**src/rtl/spi_peripheral.sv**
```systemverilog
// SPI responder: oversamples sclk/cs/mosi in the local clock domain, receives
// LSB-first words on mosi and returns a response word on miso.
module spi_peripheral #(
   parameter int   DATA_WIDTH  = 16,
   parameter logic CS_ACTIVE   = 1'b0,
   parameter logic CPOL        = 1'b0,
   parameter int   SYNC_STAGES = 2
) (
   input  logic                  i_clk,
   input  logic                  i_reset,
   input  logic                  i_sclk,
   input  logic                  i_cs,
   input  logic                  i_mosi,
   output logic                  o_miso,
   input  logic [DATA_WIDTH-1:0] i_data_to_tx,
   output logic [DATA_WIDTH-1:0] o_data_rx,
   output logic                  o_rx_valid,
   output logic                  o_tx_loaded,
   output logic                  o_busy,
   output logic                  o_frame_error
);

   localparam int CW = $clog2(DATA_WIDTH);
   localparam logic [CW-1:0] LAST = CW'(DATA_WIDTH - 1);

   typedef enum logic {IDLE, SHIFT} state_t;

   state_t                  r_state, w_state_nxt;
   logic [SYNC_STAGES-1:0]  r_sclk_sync, r_cs_sync, r_mosi_sync;
   logic                    r_sclk_d, r_cs_d;
   logic [DATA_WIDTH-1:0]   r_rx_shift, r_tx_shift, r_data_rx;
   logic [CW-1:0]           r_bit_cnt, w_cnt_after;
   logic                    r_miso, r_rx_valid, r_tx_loaded, r_frame_err;
   logic                    w_sclk_s, w_cs_s, w_mosi_s;
   logic                    w_sclk_trail, w_cs_on, w_cs_off, w_wrap;
   logic [DATA_WIDTH-1:0]   w_rx_next;

   // Chains preset to the idle pin levels so reset release never looks like an edge
   always_ff @(posedge i_clk or negedge i_reset) begin
      if (!i_reset) begin
         r_sclk_sync <= {SYNC_STAGES{CPOL}};
         r_cs_sync   <= {SYNC_STAGES{~CS_ACTIVE}};
         r_mosi_sync <= '0;
         r_sclk_d    <= CPOL;
         r_cs_d      <= ~CS_ACTIVE;
      end else begin
         r_sclk_sync <= {r_sclk_sync[SYNC_STAGES-2:0], i_sclk};
         r_cs_sync   <= {r_cs_sync[SYNC_STAGES-2:0], i_cs};
         r_mosi_sync <= {r_mosi_sync[SYNC_STAGES-2:0], i_mosi};
         r_sclk_d    <= w_sclk_s;
         r_cs_d      <= w_cs_s;
      end
   end

   assign w_sclk_s     = r_sclk_sync[SYNC_STAGES-1];
   assign w_cs_s       = r_cs_sync[SYNC_STAGES-1];
   assign w_mosi_s     = r_mosi_sync[SYNC_STAGES-1];
   assign w_sclk_trail = (w_sclk_s == CPOL) && (r_sclk_d != CPOL);
   assign w_cs_on      = (w_cs_s == CS_ACTIVE) && (r_cs_d != CS_ACTIVE);
   assign w_cs_off     = (w_cs_s != CS_ACTIVE) && (r_cs_d == CS_ACTIVE);
   assign w_rx_next    = {w_mosi_s, r_rx_shift[DATA_WIDTH-1:1]};
   assign w_wrap       = w_sclk_trail && (r_bit_cnt == LAST);

   // Bit count as it stands after this cycle's sclk edge; cs is judged against it
   always_comb begin
      w_cnt_after = r_bit_cnt;
      if (w_sclk_trail) w_cnt_after = w_wrap ? '0 : r_bit_cnt + 1'b1;
   end

   always_comb begin
      w_state_nxt = r_state;
      case (r_state)
         IDLE:    if (w_cs_on)  w_state_nxt = SHIFT;
         SHIFT:   if (w_cs_off) w_state_nxt = IDLE;
         default: w_state_nxt = IDLE;
      endcase
   end

   always_ff @(posedge i_clk or negedge i_reset) begin
      if (!i_reset) r_state <= IDLE;
      else          r_state <= w_state_nxt;
   end

   always_ff @(posedge i_clk or negedge i_reset) begin
      if (!i_reset) begin
         r_rx_shift  <= '0;
         r_tx_shift  <= '0;
         r_data_rx   <= '0;
         r_bit_cnt   <= '0;
         r_miso      <= 1'b0;
         r_rx_valid  <= 1'b0;
         r_tx_loaded <= 1'b0;
         r_frame_err <= 1'b0;
      end else begin
         r_rx_valid  <= 1'b0;
         r_tx_loaded <= 1'b0;
         r_frame_err <= 1'b0;
         if (r_state == IDLE) begin
            if (w_cs_on) begin
               r_tx_shift  <= i_data_to_tx;
               r_miso      <= i_data_to_tx[0];
               r_tx_loaded <= 1'b1;
               r_bit_cnt   <= '0;
            end
         end else begin
            if (w_sclk_trail) begin
               r_rx_shift <= w_rx_next;
               if (w_wrap) begin
                  r_data_rx   <= w_rx_next;
                  r_rx_valid  <= 1'b1;
                  r_bit_cnt   <= '0;
                  r_tx_shift  <= i_data_to_tx;
                  r_miso      <= i_data_to_tx[0];
                  r_tx_loaded <= 1'b1;
               end else begin
                  r_bit_cnt  <= r_bit_cnt + 1'b1;
                  r_tx_shift <= r_tx_shift >> 1;
                  r_miso     <= r_tx_shift[1];
               end
            end
            // cs release is applied after the sclk edge of the same cycle
            if (w_cs_off) begin
               r_frame_err <= (w_cnt_after != '0);
               r_bit_cnt   <= '0;
               r_miso      <= 1'b0;
            end
         end
      end
   end

   assign o_miso        = r_miso;
   assign o_data_rx     = r_data_rx;
   assign o_rx_valid    = r_rx_valid;
   assign o_tx_loaded   = r_tx_loaded;
   assign o_frame_error = r_frame_err;
   assign o_busy        = (r_state == SHIFT);

endmodule

```
**config.mk**
```make
export PLATFORM = ihp-sg13g2
export DESIGN_NAME = spi_peripheral
export DESIGN_NICKNAME = d
export VERILOG_FILES = /design/src/rtl/spi_peripheral.sv
export SDC_FILE = /design/constraint.sdc
export NUM_CORES = 1
export LEC_CHECK = 0
export BUFFER_PORTS_ARGS = -buffer_cell sg13g2_buf_2
export CAP_MARGIN = 20
export CORE_MARGIN = 20
export CORE_UTILIZATION = 40
export DETAILED_ROUTE_END_ITERATION = 6
export SLEW_MARGIN = 10
export SYNTH_ARGS = -nofsm -noshare
export SYNTH_HDL_FRONTEND = slang
export SYNTH_SLANG_ARGS = --single-unit
export TNS_END_PERCENT = 5
```
**constraint.sdc**
```tcl
create_clock -name i_clk -period 1.2 [get_ports i_clk]
set_input_delay 0.12 -clock i_clk [delete_from_list [all_inputs] [get_ports i_clk]]
set_output_delay 0.12 -clock i_clk [all_outputs]
set_load 0.02 [all_outputs]
```
==> results of run 1 <==
[logic make-up after synthesis]
kind of cell / Yosys count / synth area share, %
AOI/OAI and AO/OA: 41 / 8.71
buffers and inverters: 20 / 4.32
DFF: 63 / 65.0
muxes: 33 / 12.6
and+or+nand+nor: 51 / 9.33
[sequential cells by signal, indices dropped and copies added, names as in the netlist]
signal,count
r_sclk_d,1
r_mosi_sync,2
r_bit_cnt,4
o_rx_valid,1
r_cs_d,1
o_miso,1
r_tx_shift,15
o_frame_error,1
o_busy,1
o_tx_loaded,1
o_data_rx,16
r_rx_shift,15
r_cs_sync,2
r_sclk_sync,2
[cells in the final DEF (no fill, tap or decap), drive strengths merged, types with 3 or more instances in the layout]
cell type,netlist,routed
buf,14,94
dlygate4sd3,0,4
inv,6,7
nand2b,3,3
nor2,18,18
and2,13,13
o21ai,4,4
a22oi,14,14
a21oi,20,20
nor3,4,4
or2,3,3
a221oi,3,3
mux2,33,33
dfrbpq,63,63
[repair_timing]
item	4_1_cts	5_1_grt
endpoints found under the hold margin	4	0
hold buffers	4	0
setup buffers	0	1
endpoints found under the setup margin	0	7
resized for setup	0	1
[synth_stat cells, drive strengths merged]
library cell / number / area [sq um]
nand4: 1 / 10.9
a22oi: 14 / 152
and3: 1 / 12.7
nand3b: 2 / 25.4
nand3: 2 / 18.1
nor2b: 2 / 18.1
a221oi: 3 / 43.5
nor3: 4 / 36.3
nand2b: 3 / 27.2
nand2: 2 / 14.5
a21oi: 20 / 181
buf: 14 / 172
dfrbpq: 63 / 3090
o21ai: 4 / 36.3
mux2: 33 / 599
nor2: 18 / 134
or2: 3 / 27.2
and2: 13 / 118
inv: 6 / 32.7
[power groups by stage]
stage / Combinational [mW] / Sequential, mW / Clock, mW
2_1_floorplan: 0.327 / 3.40 / 0
3_3_place_gp: 0.456 / 3.44 / 0
3_5_place_dp: 0.463 / 3.45 / 0
4_1_cts: 0.475 / 3.42 / 1.58
5_1_grt: 0.524 / 3.45 / 1.65
6_report: 0.473 / 3.41 / 1.54
[critical path: cells and delay by family, from the launching register on]
| kind | cells | cell delay (ns) |
|---|---|---|
| multiplexers | 1 | 0.20 |
| AND/OR/NAND/NOR | 3 | 0.37 |
| flip-flops | 1 | 0.20 |
| buffers and inverters | 1 | 0.20 |
[routing by layer]
| layer | global-route usage (%) | share of wire (%) |
|---|---|---|
| Metal2 | 11.6 | 54 |
| Metal3 | 7.49 | 44 |
| Metal4 | 0 | 1.9 |
| Metal5 | 0 | 0 |
[path summary, 6_finish.rpt]
| path | cells after the start | start | endpoint | slack (ns) |
|---|---|---|---|---|
| hold reg to reg | 0 | r_sclk_sync[0]$_DFF_PN0_ | r_sclk_sync[1]$_DFF_PN0_ | 0.19 |
| hold / removal | 3 | i_data_to_tx[13] | r_tx_shift[13]$_DFFE_PN0P_ | 0.02 |
| setup reg to reg | 5 | r_bit_cnt[0]$_DFFE_PN0P_ | o_data_rx[2]$_DFFE_PN0P_ | 0.11 |
| max in group asynchronous | 3 | i_reset | r_mosi_sync[1]$_DFF_PN0_ | 0.76 |
| setup / recovery | 5 | r_bit_cnt[0]$_DFFE_PN0P_ | o_data_rx[2]$_DFFE_PN0P_ | 0.11 |
| min in group asynchronous | 1 | i_reset | r_tx_shift[2]$_DFFE_PN0P_ | 0.04 |
[cell type report]
| type | instances | area share, % |
|---|---|---|
| clock buffers | 17 | 6.90 |
| clock inverters | 1 | 0.0958 |
| inverters | 6 | 0.575 |
| multi-input cells | 125 | 25.6 |
| flip-flops and latches | 63 | 54.3 |
| repair buffers | 81 | 12.5 |
[metrics by stage]
step                      setup slack, ns  hold WS (ns)  power [mW]  instances
after floorplan                     0.109         0.152        3.73        208
after global placement              0.112         0.185        3.90        270
after detailed placement           0.0923         0.188        3.91        270
after CTS                          0.0803        0.0135        5.47        292
after global routing              0.00382       0.00620        5.63        293
final                               0.107        0.0240        5.43        293
==> flow_summary.ini, run 1 <==
[worst_setup_path]
critical-path-max-stage-delay_ns = 0.20
crit_fanout = 8
criticalPathCategory = flip-flop to flip-flop
slowest_stage = dfrbpq_1
cp.arrival_ns = 1.30
endpoint_kind = flip-flop
crit_path_start_kind = flip-flop
critPathRequiredTime_ns = 1.41
path_cells = nand3b_1, or2_1, nor2_2, buf_1, mux2_1

[floorplanning]
die_y_microns = 149
io_pins = 42
die-area_sq_um = 22200
tap_cells = 0
die_w_microns = 149
core_area_sq_um = 11500
initial_core_util_pct = 41.3
num_rows = 28

[pwr]
cell_internal_pwr_mw = 4.54
clockPowerShare_pct = 28.3
seqPwrFrac_pct = 62.9
leakagePower_nw = 398
p_sw_mw = 0.883
comb_power_share_pct = 8.7
peakVddDrop_mv = 6.66
power_density_nw_per_um2 = 955
swShare_pct = 16.3

[placed_design]
dpl.hpwl_mm = 5.47
portBuffers = 41
placed_area_sq_um = 5210
gp_congestion = 0.497

[cells_and_area]
fin_util_pct = 49.5
fin_nets = 315
num-fill-cells = 639
drive_gt1_share_pct = 22.5
areaGrowthSynthToFinish_pct = 19.7
final_area_sq_um = 5680
diodes = 0
multi_input_area_sq_um = 1460
register_area_sq_um = 3090

[routing]
drt_iter0_markers = 103
dr_wl_metal3_mm = 3.11
wl_metal4_microns = 131
drt-metal2-wl_mm = 3.83
finalWirelength_mm = 7.08
ant_nets = 0
num_vias = 1691
routedWlPerCell_microns = 24.2
first_pass_iters = 4
vias_per_cell = 5.77
drc = 0

[logic_synthesis]
synth.distinct_cells = 24
synthesis.area_sq_um = 4750
seq_area_frac_synth_pct = 65.0
synth_warnings = 1
syn_inst = 208
ys_ff_latch = 63
syn_nets = 229
syn_avg_cell_area_sq_um = 22.8

[worst_hold_path]
hp-class = input port to flip-flop

[timing]
slew_violations = 0
hold_viol_final = 0
rsz0062_at_grt = no
fin_crit_ns = 1.09
fin_tns_setup_ns = 0
max-slew-margin-rel_pct = 91.5
tightest_slew_ns = 0.213
fin_crit_sh_pct = 91.1
setup_violations = 0
clock_skew_ns = 0.00186
fmaxAchievable_mhz = 915
drv_fanout = 1

[clocking]
cts_made_buffers = 17
clock_tree.buffer_depth = 2
cts.sinks = 63
clk_pin_slew_ns = 0.03
clkLatencyLatePin_ns = 0.32
cts-root-buf = buf_4
cts_tree = built
htree_levels = 4

[run_status]
status = finished with violations
violations = fanout limit

[global_routing]
grt_max_degree = 17
grtUsageTotal_pct = 4.64
grt_pass1_wl_mm = 11.3
grt_pass1_vias = 1806
overflow = 0
antenna_found_initial = 0

[job]
cap_violations = 0
Note: power is estimated with default switching activity, not from simulation.
==> run 2: changes to the inputs <==
--- a/config.mk
+++ b/config.mk
@@ -10,6 +10,8 @@
 export CORE_MARGIN = 20
 export CORE_UTILIZATION = 40
 export DETAILED_ROUTE_END_ITERATION = 6
+export GPL_TIMING_DRIVEN = 0
+export HOLD_SLACK_MARGIN = 0.1
 export SLEW_MARGIN = 10
 export SYNTH_ARGS = -nofsm -noshare
 export SYNTH_HDL_FRONTEND = slang
==> run 2 against run 1 <==
- the run still ends with fanout limit unresolved
- critical endpoint is now o_data_rx[15]$_DFFE_PN0P_
- highest routed layer unchanged
- sequential cell count unchanged
- core utilization up 4.5 points
- critical path type unchanged
- cell count up 8.2%
- critical path depth up 4
==> flow_summary.ini, run 2 (synthesized netlist as in run 1, its figures left out) <==
[timing]
fin_hold_ws_ns = 0.188
fin_crit_ns = 1.15
fmaxAchievable_mhz = 866
slew_violations = 0
rsz0062_at_grt = yes
clock_skew_ns = 0.00272
setup_violations = 0
max-slew-margin-rel_pct = 90.8
hold_viol_final = 0
fin_crit_sh_pct = 96.2
tightest_slew_ns = 0.231
fin_tns_setup_ns = 0
drv_fanout = 1

[clocking]
cts_made_buffers = 17
clock_tree.buffer_depth = 2
cts.sinks = 63
cts_tree = built
htree_levels = 4
clk_pin_slew_ns = 0.03
clkLatencyLatePin_ns = 0.33
cts-root-buf = buf_4

[pwr]
power_density_nw_per_um2 = 891
swShare_pct = 16.6
clockPowerShare_pct = 28.2
leakagePower_nw = 381
seqPwrFrac_pct = 61.8
peakVddDrop_mv = 13.6
cell_internal_pwr_mw = 4.61
finalPower_mw = 5.53
p_sw_mw = 0.920
comb_power_share_pct = 10.0

[floorplanning]
core_area_sq_um = 11500
tap_cells = 0
initial_core_util_pct = 41.3
io_pins = 42
die-area_sq_um = 22200
num_rows = 28
die_y_microns = 149
die_w_microns = 149

[routing]
routedWlPerCell_microns = 25.6
drt_iter0_markers = 120
finalWirelength_mm = 8.12
drc = 0
vias_per_cell = 5.79
num_vias = 1835
ant_nets = 0
first_pass_iters = 4

[worst_setup_path]
criticalPathCategory = flip-flop to flip-flop
cp.arrival_ns = 1.37
endpoint_kind = flip-flop
critPathRequiredTime_ns = 1.41
crit_fanout = 8
crit_path_start_kind = flip-flop

[global_routing]
antenna_found_initial = 0
grtUsageTotal_pct = 5.21
overflow = 0
grt_max_degree = 17
grt_pass1_vias = 1914
grt_pass1_wl_mm = 12.3

[run_status]
violations = fanout limit
status = finished with violations

[placed_design]
gp_congestion = 0.490
portBuffers = 41
dpl.hpwl_mm = 5.88
dp.cells = 271

[cells_and_area]
final_cell_mix = dfrbpq_1 (59), buf_2 (48), mux2_1 (33), buf_1 (29), buf_8 (21)
fin_nets = 339
largest_reg_flops = 16
instances_no_fill = 317
fin_util_pct = 54.0
layout_commonest_cell = dfrbpq_1
diodes = 0
drive_gt1_share_pct = 24.9
areaGrowthSynthToFinish_pct = 30.7

[job]
cap_violations = 0

[worst_hold_path]
hp-class = input port to async pin
-- run 2: worst paths after layout --
check,depth (start not counted),endpoint,start,slack [ns]
worst max-delay path,9,o_data_rx[15]$_DFFE_PN0P_,o_busy$_DFF_PN0_,0.05
worst min-delay path,2,r_sclk_d$_DFF_PN0_,i_reset,0.19
worst max register to register,9,o_data_rx[15]$_DFFE_PN0P_,o_busy$_DFF_PN0_,0.05
worst min register to register,0,r_cs_sync[1]$_DFF_PN1_,r_cs_sync[0]$_DFF_PN1_,0.19
max in group asynchronous,3,o_data_rx[0]$_DFFE_PN0P_,i_reset,0.68
min in group i_clk,0,r_cs_sync[1]$_DFF_PN1_,r_cs_sync[0]$_DFF_PN1_,0.19
-- run 2: area by class of cell --
cell class,instances,area [sq um]
repair buffers,94,1080
multi-input cells,125,1460
inverters,6,32.7
clock buffers,17,392
plain buffers,11,145
clock inverters,1,5.44
flip-flops and latches,63,3090
fillers,609,5280
-- run 2: metrics by stage --
step | area [sq um] | worst slack (ns)
2_1_floorplan | 4750 | 0.109
3_3_place_gp | 5120 | 0.00299
3_5_place_dp | 5280 | -0.757
4_1_cts | 6170 | 0.0101
5_1_grt | 6200 | -0.00876
6_report | 6200 | 0.0454
-- run 2: power by group through the flow --
stage | Combinational [mW] | Clock, mW | Sequential, mW
2_1_floorplan | 0.327 | 0 | 3.40
3_3_place_gp | 0.443 | 0 | 3.44
3_5_place_dp | 0.474 | 0 | 3.44
4_1_cts | 0.534 | 1.59 | 3.42
5_1_grt | 0.600 | 1.67 | 3.45
6_report | 0.550 | 1.56 | 3.42
-- run 2: repair_timing --
action | CTS | global route
setup buffers | 7 | 5
setup endpoints to repair | 43 | 27
resized for setup | 21 | 8
pin swaps | 3 | 7
hold buffers | 19 | 0
endpoints found under the hold margin | 19 | 0
-- run 2: metal layers --
layer / vias up / GRT usage, % / wire [microns]
Metal1: 1001 / - / -
Metal2: 816 / 13.4 / 4510
Metal3: 18 / 8.11 / 3510
Metal4: 0 / 0 / 90
Metal5: - / 0 / 0
-- run 2: worst max-delay path, stage by stage (launching register included) --
cell	delay, ns
dfrbpq_2	0.19
buf_8	0.08
nand3b_1	0.08
buf_2	0.10
buf_8	0.09
nor2_2	0.10
buf_16	0.10
buf_16	0.07
buf_16	0.07
mux2_1	0.15
==> run 3: changes to the inputs <==
--- a/config.mk
+++ b/config.mk
@@ -10,8 +10,8 @@
 export CORE_MARGIN = 20
 export CORE_UTILIZATION = 40
 export DETAILED_ROUTE_END_ITERATION = 6
-export GPL_TIMING_DRIVEN = 0
 export HOLD_SLACK_MARGIN = 0.1
+export SKIP_LAST_GASP = 1
 export SLEW_MARGIN = 10
 export SYNTH_ARGS = -nofsm -noshare
 export SYNTH_HDL_FRONTEND = slang
==> run 3 against run 2 <==
- the flow still finishes with violations (fanout limit)
- clock skew decreased by 0.0011 ns
- cell count fell by 2.5%
- global-route usage is 0.52 points lower
- worst setup slack better by 0.067 ns
- non-clock buffer count down 8
- register-to-register slack better by 0.07 ns
- largest power group unchanged
- highest routed layer unchanged
==> flow_summary.ini, run 3 (synthesized netlist as in run 1, its figures left out) <==
[run_status]
status = finished with violations
violations = fanout limit

[clocking]
cts_resized = 0
clk_pin_slew_ns = 0.03
cts.sinks = 63
clock_tree.buffer_depth = 2
cts_made_buffers = 17
cts_tree = built
htree_levels = 4
cts-root-buf = buf_4
clkLatencyLatePin_ns = 0.32

[pwr]
swShare_pct = 16.3
peakVddDrop_mv = 6.59
comb_power_share_pct = 9.2
p_sw_mw = 0.888
cell_internal_pwr_mw = 4.57
leakagePower_nw = 390
seqPwrFrac_pct = 62.6
power_density_nw_per_um2 = 918
clockPowerShare_pct = 28.2

[timing]
max-slew-margin-rel_pct = 91.5
tightest_slew_ns = 0.213
fin_crit_ns = 1.09
fin_crit_sh_pct = 90.7
drv_fanout = 1
fin_hold_ws_ns = 0.195
slew_violations = 0
fmaxAchievable_mhz = 919
clock_skew_ns = 0.00159
hold_viol_final = 0
rsz0062_at_grt = yes
fin_tns_setup_ns = 0
setup_violations = 0

[floorplanning]
die-area_sq_um = 22200
die_y_microns = 149
core_area_sq_um = 11500
num_rows = 28
tap_cells = 0
io_pins = 42
initial_core_util_pct = 41.3
die_w_microns = 149

[worst_setup_path]
cp.arrival_ns = 1.29
r2r_end = r_tx_shift[9]$_DFFE_PN0P_
crit_top_cell = buf_1
crit_path_start_kind = flip-flop
reg2regPathDepth = 6
endpoint_kind = flip-flop
slowest_stage = dfrbpq_1
path_cells = buf_1, o21ai_1, buf_2, buf_1, nor2_1, a21oi_1
critPathRequiredTime_ns = 1.40
critical-path-max-stage-delay_ns = 0.18
crit_fanout = 8
reg2reg_from = o_busy$_DFF_PN0_
rrSetupSlack_ns = 0.11
criticalPathCategory = flip-flop to flip-flop

[worst_hold_path]
hp-class = flip-flop to flip-flop
hp-start = r_cs_sync[0]$_DFF_PN1_
holdPathEnd = r_cs_sync[1]$_DFF_PN1_
hold_path_depth = 0

[cells_and_area]
layout_commonest_cell = dfrbpq_1
largest_reg_flops = 16
diodes = 0
final_cell_mix = dfrbpq_1 (63), buf_2 (47), mux2_1 (33), buf_1 (30)
areaGrowthSynthToFinish_pct = 25.2
fin_nets = 331
drive_gt1_share_pct = 21.0

[routing]
first_pass_iters = 5
drc = 0
ant_nets = 0
routedWlPerCell_microns = 23.2
vias_per_cell = 5.65
finalWirelength_mm = 7.18
drt_iter0_markers = 98
num_vias = 1745

[placed_design]
gp_congestion = 0.497
portBuffers = 41
dpl.hpwl_mm = 5.47

[global_routing]
grt_pass1_vias = 1876
grt_max_degree = 17
grt_pass1_wl_mm = 11.5
grtUsageTotal_pct = 4.69
antenna_found_initial = 0
overflow = 0

[job]
cap_violations = 0
run 3: changes by cell type in the layout (fill, tap and decap cells not counted), sizes merged:
cell and delta:
dlygate4sd3 +1, buf -9
run 3: critical path: cells and delay by family (launching register included):
kind | cells | cell delay (ns)
buffers and inverters | 3 | 0.47
and+or+nand+nor | 1 | 0.07
AOI/OAI and AO/OA | 2 | 0.25
DFF | 1 | 0.18
run 3: layout make-up:
| type | instances | area [sq um] |
|---|---|---|
| fill | 613 | 5540 |
| sequential | 63 | 3090 |
| multi-input combinational | 125 | 1460 |
| timing repair buffer | 97 | 971 |
| clock buffer | 17 | 392 |
| inverter | 6 | 32.7 |
| clock inverter | 1 | 5.44 |
run 3: worst max path at each step:
stage | from | end | slack, ns | cells past startpoint
4_1_cts | r_sclk_sync[1]$_DFF_PN0_ | o_miso$_DFFE_PN0P_ | 0.08 | 5
3_3_place_gp | r_bit_cnt[0]$_DFFE_PN0P_ | o_miso$_DFFE_PN0P_ | 0.11 | 5
5_1_grt | r_sclk_sync[1]$_DFF_PN0_ | r_tx_shift[8]$_DFFE_PN0P_ | -0.004 | 6
2_1_floorplan | r_bit_cnt[0]$_DFFE_PN0P_ | o_data_rx[0]$_DFFE_PN0P_ | 0.11 | 7
6_report | o_busy$_DFF_PN0_ | r_tx_shift[9]$_DFFE_PN0P_ | 0.11 | 6
3_5_place_dp | r_sclk_sync[1]$_DFF_PN0_ | o_miso$_DFFE_PN0P_ | 0.09 | 5
run 3: per-layer routing:
layer | routed length (microns) | global-route usage (%)
Metal5 | 0 | 0
Metal2 | 3940 | 11.9
Metal3 | 3100 | 7.42
Metal4 | 142 | 0
run 3: through the flow:
step / area [sq um] / setup slack (ns) / total power [mW] / instances / utilization (%)
floorplan: 4750 / 0.109 / 3.73 / 208 / -
global placement: 5210 / 0.112 / 3.90 / 270 / 45.4
detailed placement: 5210 / 0.0923 / 3.91 / 270 / 45.4
CTS: 5930 / 0.0803 / 5.50 / 308 / 51.7
global route: 5940 / -0.00440 / 5.66 / 309 / 51.8
finish: 5940 / 0.112 / 5.46 / 309 / 51.8
run 3: power groups by stage:
stage	Sequential [mW]	Combinational (mW)	Clock [mW]
floorplan	3.40	0.327	0
global placement	3.44	0.456	0
detailed placement	3.45	0.463	0
CTS	3.42	0.506	1.58
global route	3.45	0.555	1.65
finish	3.42	0.503	1.54
run 3: repair_timing:
item,CTS,global route
setup buffers,0,1
endpoints found under the hold margin,21,0
hold buffers,20,0
setup endpoints to repair,0,7
